**src/rtl/axis_frame_arbiter.sv**
```systemverilog
// axis_frame_arbiter: round-robin AXI4-Stream arbiter that switches owners only
// at frame boundaries. A source is granted when its head beat carries sof, keeps
// the output for H lines, and loses it early if no beat is accepted for T cycles.
module axis_frame_arbiter #(
  parameter int unsigned R = 4,
  parameter int unsigned N = 2,
  parameter int unsigned U = 3,
  parameter int unsigned H = 8,
  parameter int unsigned T = 1024
) (
  input  logic             aclk,
  input  logic             aresetn,
  input  logic [R-1:0]     s_tvalid,
  output logic [R-1:0]     s_tready,
  input  logic [R*8*N-1:0] s_tdata,
  input  logic [R-1:0]     s_tlast,
  input  logic [R*U-1:0]   s_tuser,
  output logic             m_tvalid,
  input  logic             m_tready,
  output logic [8*N-1:0]   m_tdata,
  output logic             m_tlast,
  output logic [U-1:0]     m_tuser,
  output logic [R-1:0]     grant,
  output logic             busy,
  output logic             abort
);

  localparam int unsigned DW = 8 * N;
  localparam int unsigned PW = (R > 1) ? $clog2(R) : 1;
  localparam int unsigned LW = (H > 1) ? $clog2(H) : 1;
  localparam int unsigned WW = (T > 1) ? $clog2(T) : 1;

  typedef enum logic {StIdle, StXfer} state_e;

  state_e        r_state, w_state_nxt;
  logic [PW-1:0] r_idx, w_idx_nxt;
  logic [PW-1:0] r_ptr, w_ptr_nxt;
  logic [LW-1:0] r_line, w_line_nxt;
  logic [WW-1:0] r_wd, w_wd_nxt;

  logic [R-1:0]  w_cand;
  logic          w_found;
  logic [PW-1:0] w_pick;
  logic [PW-1:0] w_idx_inc;
  logic          w_accept;
  logic          w_eof_hit;
  logic          w_wd_exp;

  // Sources whose head beat is a start of frame are arbitration candidates.
  always_comb begin
    w_cand = '0;
    for (int unsigned r = 0; r < R; r++) begin
      w_cand[r] = s_tvalid[r] & s_tuser[r*U];
    end
  end

  // First candidate at or after the round-robin pointer, wrapping modulo R.
  always_comb begin
    w_found = 1'b0;
    w_pick  = '0;
    for (int unsigned i = 0; i < R; i++) begin
      if (!w_found && w_cand[(32'(r_ptr) + i) % R]) begin
        w_found = 1'b1;
        w_pick  = PW'((32'(r_ptr) + i) % R);
      end
    end
  end

  assign w_idx_inc = (r_idx == PW'(R - 1)) ? '0 : r_idx + 1'b1;
  assign busy      = (r_state == StXfer);

  // Output mux from the owner; idle drains non-sof beats and holds candidates.
  always_comb begin
    m_tvalid = 1'b0;
    m_tdata  = '0;
    m_tlast  = 1'b0;
    m_tuser  = '0;
    grant    = '0;
    s_tready = s_tvalid & ~w_cand;
    if (busy) begin
      m_tvalid        = s_tvalid[r_idx];
      m_tdata         = s_tdata[32'(r_idx)*DW +: DW];
      m_tlast         = s_tlast[r_idx];
      m_tuser         = s_tuser[32'(r_idx)*U +: U];
      grant           = R'(1) << r_idx;
      s_tready        = '0;
      s_tready[r_idx] = m_tready;
    end
  end

  assign w_accept  = m_tvalid & m_tready;
  assign w_eof_hit = w_accept & m_tlast & (r_line == LW'(H - 1));
  // An accepted beat clears the watchdog, so an end-of-frame beat can never abort.
  assign w_wd_exp  = busy & ~w_accept & (r_wd == WW'(T - 1));
  assign abort     = w_wd_exp;

  // Next-state: arbitration in idle, line counting and watchdog while transferring.
  always_comb begin
    w_state_nxt = r_state;
    w_idx_nxt   = r_idx;
    w_ptr_nxt   = r_ptr;
    w_line_nxt  = r_line;
    w_wd_nxt    = r_wd;
    unique case (r_state)
      StIdle: begin
        if (w_found) begin
          w_state_nxt = StXfer;
          w_idx_nxt   = w_pick;
          w_line_nxt  = '0;
          w_wd_nxt    = '0;
        end
      end
      StXfer: begin
        if (w_eof_hit || w_wd_exp) begin
          w_state_nxt = StIdle;
          w_ptr_nxt   = w_idx_inc;
        end else if (w_accept) begin
          w_wd_nxt = '0;
          if (m_tlast) begin
            w_line_nxt = r_line + 1'b1;
          end
        end else begin
          w_wd_nxt = r_wd + 1'b1;
        end
      end
      default: w_state_nxt = StIdle;
    endcase
  end

  // State registers; reset drops any frame in flight and rewinds the pointer.
  always_ff @(posedge aclk or negedge aresetn) begin
    if (!aresetn) begin
      r_state <= StIdle;
      r_idx   <= '0;
      r_ptr   <= '0;
      r_line  <= '0;
      r_wd    <= '0;
    end else begin
      r_state <= w_state_nxt;
      r_idx   <= w_idx_nxt;
      r_ptr   <= w_ptr_nxt;
      r_line  <= w_line_nxt;
      r_wd    <= w_wd_nxt;
    end
  end

endmodule

```
**config.mk**
```make
export PLATFORM = ihp-sg13g2
export DESIGN_NAME = axis_frame_arbiter
export DESIGN_NICKNAME = d
export VERILOG_FILES = /design/src/rtl/axis_frame_arbiter.sv
export SDC_FILE = /design/constraint.sdc
export NUM_CORES = 1
export LEC_CHECK = 0
export ABC_CLOCK_PERIOD_IN_PS = 1500
export BUFFER_PORTS_ARGS = -buffer_cell sg13g2_buf_1
export CAP_MARGIN = 20
export CORE_AREA = 20 20 105 108
export CTS_CLUSTER_SIZE = 6
export DETAILED_ROUTE_END_ITERATION = 6
export DIE_AREA = 0 0 125 128
export PLACE_DENSITY = 0.87
export SYNTH_ARGS = -nofsm -noshare
export SYNTH_HDL_FRONTEND = slang
export SYNTH_SLANG_ARGS = --single-unit
```
**constraint.sdc**
```tcl
create_clock -name aclk -period 1.5 [get_ports aclk]
set_clock_uncertainty 0.15 [all_clocks]
set_input_delay 0.075 -clock aclk [delete_from_list [all_inputs] [get_ports aclk]]
set_output_delay 0.075 -clock aclk [all_outputs]
set_load 0.02 [all_outputs]
```
==> results of run 1 <==
-- layer usage --
layer	routed length [um]	vias to the layer above
Metal5	0	-
Metal4	258	0
Metal3	3700	64
Metal2	6120	969
Metal1	-	1054
-- cells by family (layout without fill, tap and decap cells) --
kind of cell           after synthesis  in the layout  synth area share
AO/OA/AOI/OAI                       44             44             0.137
XOR/XNOR                             7              7            0.0310
flip-flops                          18             18             0.269
AND/OR/NAND/NOR                     80             80             0.217
multiplexers                        27             27             0.277
buffers and inverters               31            165            0.0697
-- path summary, 6_finish.rpt --
| path | endpoint | cells past startpoint |
|---|---|---|
| worst max-delay path | m_tdata[3] | 5 |
| worst min-delay path | r_line[0] | 1 |
| worst max register to register | r_wd[4] | 7 |
| worst min register to register | r_line[2] | 2 |
| max in group asynchronous | r_ptr[1] | 2 |
| min in group aclk | r_wd[9] | 3 |
-- through the flow --
step / setup WS, ns / util / cell area, um2 / power, mW
final: 0.0756 / 0.609 / 4280 / 2.11
after CTS: 0.0232 / 0.607 / 4260 / 2.10
after detailed placement: 0.0161 / 0.592 / 4160 / 1.86
after global placement: 0.0947 / 0.592 / 4160 / 1.83
after floorplan: 0.132 / - / 3280 / 1.61
after global routing: 0.00375 / 0.609 / 4280 / 2.20
-- synth_stat cells (6+ instances only) --
cell type | number | area, um2
a21oi_1 | 9 | 81.6
a22oi_1 | 7 | 75.9
and2_1 | 25 | 227
buf_1 | 6 | 43.5
dfrbpq_1 | 18 | 882
inv_1 | 20 | 109
mux2_1 | 6 | 109
mux4_1 | 21 | 800
nand2_1 | 13 | 94.3
nand2b_1 | 6 | 54.4
nand3_1 | 9 | 81.6
nor2_1 | 12 | 87.1
o21ai_1 | 20 | 181
-- critical path: stages, from the launching register on --
cell and delay [ns]:
dfrbpq_1 0.28, buf_2 0.18, buf_2 0.17, mux4_1 0.18
and2_1 0.10, buf_1 0.11
-- flip-flops by register name, indices dropped and copies added, names as in the netlist --
signal and count:
r_idx 2, busy 1, r_wd 10, r_ptr 2, r_line 3
-- cell type report --
cell class              instances  area, um2
inverters                      21        120
flip-flops and latches         18        884
clock buffers                   5       72.6
repair buffers                137       1020
fillers                       377       2750
clock inverters                 2       10.9
multi-input cells             158       2170
-- what timing repair did --
item / in CTS / in global routing
pin swaps: 0 / 1
hold buffers: 0 / 0
resized for setup: 6 / 4
setup buffers: 0 / 1
endpoints found under the hold margin: 0 / 0
setup endpoints to repair: 19 / 28
cloned: 0 / 0
-- power groups by stage --
stage | logic (mW) | clock network, mW | registers [mW]
6_report | 0.942 | 0.229 | 0.935
5_1_grt | 1.01 | 0.245 | 0.948
4_1_cts | 0.934 | 0.233 | 0.931
3_5_place_dp | 0.927 | 0 | 0.936
3_3_place_gp | 0.893 | 0 | 0.933
2_1_floorplan | 0.704 | 0 | 0.907
-- placed cells by master (no fill, tap or decap), types with 2 or more instances in the layout --
master	synthesis	final
a221oi_1	4	4
xor2_1	3	3
a21o_1	4	4
and4_1	2	2
nand4_1	4	4
o21ai_1	20	20
mux4_1	21	21
nand2_1	13	13
nor2_1	12	12
inv_1	20	22
nor3_1	3	3
buf_1	6	128
a21oi_1	9	9
dfrbpq_1	18	17
nand2b_1	6	6
and2_1	25	25
a22oi_1	7	7
nand3_1	9	9
xnor2_1	4	4
buf_2	2	7
mux2_1	6	6
buf_4	0	7
==> run metrics, run 1 <==
outcome=finished, final reports clean; Setup Crit Path Kind=reg2out; die area=roughly 16000 um2; HPWL after DPL=8940 um; synthesis-stage register bit count=18; final hold vios=0; Lkg Pwr=194 nW; io pins=118; initial antenna violation count=0; TNS Setup=0 ns; Max Transition Viols Final=0; Syn Area/Cell=15.8 um2; Starting Density=0.467; Internal Power=~1.4 mW; diodes inserted=0; proportion of layout cells with a drive suffix above 1=0.0557; GRT Residual Overflow=0; Worst slew margin=0.918; final std cells w/o fill=341; worst hold slack=0.0649 ns; reported net switching power=0.660 mW; core box area=7030 um2; die width=125 um; Die H=128 um; Synth Instances=~210; RSZ-0062 raised after global routing=no; Max Fanout on Critical Path=8; crit path DAT=1.20 ns; clk slew on worst S/H paths=0.04 ns; Mapped Area=3280 um2; crit path from=r_idx[1]; Final GP Congestion=0.616; Cell Pwr Density=492 nW/um2; CP Launch Type=flop; sw frac=0.313; Worst Max-Slew Pin Slew=around 0.20 ns; post-synth cell types=29; Metal2 Usage GRT=0.254; Hold Path Class=in2async; CTS tree=done; Tmin final=~1.4 ns; CTS root buf=buf_4; Tcrit/Tclk final=0.950; htree depth=2; Clock Latency Late Sink=0.18 ns; Tap Count=0; gr usage total=0.0848; via-per-instance ratio=between 6 and 7; vias in the first global route=2026; Synth Flop Type=dfrbpq_1; maximum vdd drop=around 5900 uV; ANT nets after route=0; Metal3 usage=0.106; Final setup viols=0; I/O Buffers=117; final net count=428; Clock Sinks=18; Yosys warning count=1; sequential area share after synthesis=0.269; largest net degree at the start of global routing=9; Syn Nets=slightly below 300; vias=2087; reg2reg setup slack=0.12 ns; global route hottest layer=Metal2; placed cells=333; GR Layer Usage Metal4=0.000907; pins over their fanout limit=0; final WL=10100 um; Comb power frac=0.447; power share of the clock group=0.109; Avg WL per Cell=roughly 30 um; row cnt=22; DRC viols=0; total of max-cap violations=0; Area Overhead vs Synth=30.4%; Setup crit end kind=primary output; R2R Path Start=r_idx[1]; CTS max path bufs=2; Max Clk Rate=0.702 GHz; first-pass GRT wire length=15000 um; DR pass1 iterations=4; critical path required time=1.27 ns; Starting DRT DRC Count=about 160; clock buffers created by TritonCTS=5; sequential group share of total power=0.444
No activity file was read; power rests on OpenSTA's default activity.
==> run 2, diff against run 1 <==
REMOVE_ABC_BUFFERS = 1   (was unset)
==> run 2 against run 1 <==
Net effect:
- combinational power shrank 1%
- critical endpoint is now m_tdata[7]
- sequential power hardly changed
- utilization increased by 0.28 points
- critical path depth unchanged
==> run metrics, run 2 (synthesized netlist as in run 1, its figures left out) <==
outcome=finished, final reports clean; utilization after layout=0.612; largest net degree at the start of global routing=9; Max Transition Viols Final=0; Starting Density=0.467; R2R Path Start=r_idx[1]; Tcrit/Tclk final=0.953; clk slew on worst S/H paths=0.04 ns; Lkg Pwr=194 nW; DR pass1 iterations=4; I/O Buffers=117; crit path from=r_idx[0]; final WL=about 9600 um; core box area=roughly 7000 um2; Avg WL per Cell=27.9 um; HPWL after DPL=8490 um; gr usage total=0.0823; Die H=128 um; Setup crit end kind=primary output; final net count=431; GRT Residual Overflow=0; row cnt=22; first-pass GRT wire length=14500 um; Final GP Congestion=0.584; max FFs per register=10; placed cells=335; proportion of layout cells with a drive suffix above 1=0.0465; htree depth=2; initial antenna violation count=0; vias=2049; maximum vdd drop=roughly 2500 uV; ANT nets after route=0; Setup crit end=m_tdata[7]; io pins=118; total of max-cap violations=0; final hold vios=0; critical path required time=1.27 ns; Tap Count=0; R2R Path End=r_wd[6]; Slowest-stage cell, CP=mux4_1; Clock Sinks=18; CTS root buf=buf_4; Largest Register=r_wd; diodes inserted=0; DRC viols=0; Max Fanout on Critical Path=8; CTS max path bufs=2; reg2reg setup slack=0.09 ns; clock buffers created by TritonCTS=5; Tmin final=1.43 ns; CTS tree=done; die area=about 16000 um2; top flop regs=r_wd x10, r_line x3; pre-CTS setup slack=0.0528 ns; via-per-instance ratio=slightly below 6; CP Launch Type=flop; crit path DAT=between 1 and 1.5 ns; Worst Max-Slew Pin Slew=0.219 ns; most common cell after layout, fill and taps aside=buf_1; Setup Crit Path Kind=reg2out; CP dominant cell by count=buf_2; TNS Setup=0 ns; crit-path cells=buf_2, buf_2, mux4_1, and2_1, buf_1; Starting DRT DRC Count=approximately 120; Area Overhead vs Synth=31.0%; die width=125 um; Hold Path Class=in2reg; R2R depth=7; Max Clk Rate=0.699 GHz; Worst slew margin=0.913; vias in the first global route=1976; pins over their fanout limit=0; Cell Pwr Density=486 nW/um2; Final setup viols=0; final worst slack=0.0700 ns; Clock Latency Late Sink=0.18 ns; max incr delay on CP=about 0.26 ns; highest-count cells in the layout ignoring fill and taps=buf_1, and2_1, inv_1; final std cells w/o fill=344
## run 2: changes by cell type in the layout (fill, tap and decap cells not counted), sizes merged
cell         before  now
buf             142  144
dlygate4sd3       0    1
## run 2: critical path, delay by kind of cell, from the launching register on
family | cells | cell delay [ns]
flip-flops | 1 | 0.22
buffers and inverters | 3 | 0.45
multiplexers | 1 | 0.26
AND/OR/NAND/NOR | 1 | 0.08
## run 2: worst min path at each step
stage,from,end,cells past startpoint
2_1_floorplan,aresetn,busy,0
3_5_place_dp,aresetn,r_wd[8],1
4_1_cts,m_tready,r_wd[9],3
5_1_grt,m_tready,r_wd[9],3
3_3_place_gp,aresetn,r_wd[8],1
6_report,m_tready,r_wd[9],3
## run 2: power breakdown
group	switching (mW)	internal, mW	total (mW)
Combinational	0.443	0.486	0.929
Sequential	0.0973	0.835	0.932
Clock	0.102	0.126	0.229
Total	0.642	1.45	2.09
## run 2: layout make-up
cell class / instances / area, um2
timing repair buffer: 140 / 1040
multi-input combinational: 158 / 2170
sequential: 18 / 884
fill: 374 / 2730
inverter: 21 / 120
clock inverter: 2 / 10.9
clock buffer: 5 / 72.6
## run 2: metrics by stage
stage	area, um2	total power [mW]	hold slack [ns]
after floorplan	3170	1.61	0.0220
after global placement	4180	1.83	0.144
after detailed placement	4180	1.86	0.150
after CTS	4280	2.09	0.0569
after global routing	4300	2.21	0.0698
final	4300	2.09	0.0664
## run 2: timing repair
item                                    4_1_cts  5_1_grt
gates cloned                                  0        0
setup buffers                                 0        1
endpoints found under the setup margin       14       27
gates resized for setup                       3        3
pin swaps                                     0        1
hold buffers                                  1        0
hold endpoints to repair                      2        0
## run 2: layer usage
metal,track usage,vias up,wire (um)
Metal1,-,1065,-
Metal2,0.251,915,5870
Metal3,0.0998,67,3330
Metal4,0.00121,2,380
Metal5,0,-,22
==> run 3, diff against run 2 <==
PLACE_DENSITY = unset   (was 0.87)
PLACE_DENSITY_LB_ADDON = 0.3   (was unset)
==> run 3 against run 2 <==
Net effect:
- clock power about the same
- clock-buffer cell count unchanged
- die area unchanged
- via count decreased by 4.9%
- highest routed layer is now Metal4
- worst setup slack improved by 0.025 ns
- sequential power increased by 0.5%
- sequential cell count unchanged
- cell area decreased by 0.34%
- cell count decreased by 0.29%
- combinational power decreased by 2%
- critical path depth increased by 2
- sequential share of layout area increased by 0.070 points
==> run metrics, run 3 (synthesized netlist as in run 1, its figures left out) <==
Setup crit end kind=flop; Area Overhead vs Synth=30.6%; R2R depth=7; DR pass1 iterations=4; core box area=7030 um2; Tap Count=0; clk slew on worst S/H paths=about 0.040 ns; final net count=430; outcome=finished, final reports clean; pre-CTS setup slack=0.0455 ns; global route hottest layer=Metal2; reported net switching power=0.637 mW; max incr delay on CP=0.24 ns; CTS root buf=buf_4; proportion of layout cells with a drive suffix above 1=0.0496; Lkg Pwr=roughly 190 nW; CP Launch Type=flop; Metal3 usage=0.111; critical path required time=1.40 ns; Final GP Congestion=0.606; first-pass GRT wire length=approximately 14000 um; max FFs per register=10; die area=about 16000 um2; Fill cells=about 390; largest net degree at the start of global routing=9; Starting Density=0.467; Power, Total=2.08 mW; crit-path cells=mux2_1, nand4_1, a221oi_1, buf_2, or2_2, inv_4, o21ai_1; Setup Crit Path Kind=reg2reg; R2R Path End=r_wd[4]; Cell Pwr Density=486 nW/um2; crit path DAT=1.31 ns; GR Layer Usage Metal4=0; Metal4 WL=172 um; gr usage total=0.0770; Largest Register=r_wd; Max Fanout on Critical Path=8; fin area=between 4000 and 5000 um2; die width=125 um; htree depth=2; Tmin final=between 1 and 1.5 ns; maximum vdd drop=5370 uV; Avg WL per Cell=26.5 um; most common cell after layout, fill and taps aside=buf_1; Clock Latency Late Sink=~0.18 ns; Slowest-stage cell, CP=dfrbpq_1; CTS tree=done; DRC viols=0; TNS Setup=0 ns; Metal3 wire length=3810 um; highest-count cells in the layout ignoring fill and taps=buf_1, and2_1, inv_1; WL Metal2=5110 um; total of max-cap violations=0; Worst slew margin=0.909; Internal Power=1.44 mW; Tcrit/Tclk final=0.937; ANT nets after route=0; Die H=between 100 and 150 um; diodes inserted=0; sequential group share of total power=0.451; pins over their fanout limit=0; Hold Path Class=in2async; CTS max path bufs=2; Worst Max-Slew Pin Slew=0.227 ns; row cnt=22; I/O Buffers=117; vias in the first global route=1958; R2R Path Start=r_idx[1]; final hold vios=0; power share of the clock group=0.111; final std cells w/o fill=343; initial antenna violation count=0; Comb power frac=0.439; io pins=118; HPWL after DPL=8040 um; reg2reg setup slack=between 0.09 and 0.1 ns; final WL=between 9000 and 10000 um; Metal2 Usage GRT=0.211; Clock Sinks=18; Max Clk Rate=0.712 GHz; placed cells=around 340; vias=about 1900; sw frac=0.306; Final setup viols=0; DP Area=~4200 um2; clock buffers created by TritonCTS=5; Max Transition Viols Final=0; via-per-instance ratio=around 5.7; Starting DRT DRC Count=101; top flop regs=r_wd x10, r_line x3; final worst slack=0.0946 ns; GRT Residual Overflow=0
-- run 3: layout make-up --
cell class                      count  area [um2]  area share
Sequential cell                    18         884       0.206
Multi-Input combinational cell    158        2170       0.507
Timing Repair Buffer              139        1030       0.240
Clock inverter                      2        10.9     0.00254
Inverter                           21         120      0.0280
Clock buffer                        5        72.6      0.0169
-- run 3: critical path: cells and delay by family (launching register included) --
family | cells | cell delay, ns
AND/OR/NAND/NOR | 2 | 0.27
multiplexers | 1 | 0.16
buffers and inverters | 2 | 0.18
flip-flops | 1 | 0.24
AO/OA/AOI/OAI | 2 | 0.26
-- run 3: how the worst max path moves through the flow --
stage	start	endpoint	slack (ns)	cells after the start
2_1_floorplan	r_idx[0]	r_ptr[1]	-0.57	5
3_3_place_gp	r_idx[1]	r_wd[7]	0.06	6
3_5_place_dp	r_idx[1]	r_wd[4]	0.05	6
4_1_cts	r_idx[1]	m_tuser[2]	0.01	5
5_1_grt	r_idx[1]	r_wd[0]	-0.006	7
6_report	r_idx[1]	r_wd[4]	0.09	7
-- run 3: repair_timing --
item	CTS	global route
setup buffers	0	1
gates resized for setup	3	4
gates cloned	0	0
pin swaps	0	1
setup endpoints to repair	14	36
hold buffers	0	0
-- run 3: power groups by stage --
stage | clock, mW | sequential, mW | combinational, mW
after global placement | 0 | 0.940 | 0.904
after global routing | 0.253 | 0.948 | 0.989
final | 0.230 | 0.937 | 0.913
after detailed placement | 0 | 0.943 | 0.908
after CTS | 0.235 | 0.934 | 0.915
after floorplan | 0 | 0.969 | 0.636
-- run 3: stage by stage --
stage / util / hold WS, ns
after floorplan: - / 0.0220
after global placement: 0.594 / 0.157
after detailed placement: 0.594 / 0.165
after CTS: 0.607 / 0.0175
after global routing: 0.610 / 0.0151
final: 0.610 / 0.0136
-- run 3: routing by layer --
layer	up-vias	part of all wire
Metal3	33	0.42
Metal1	1055	-
Metal4	0	0.019
Metal5	-	0
Metal2	861	0.56
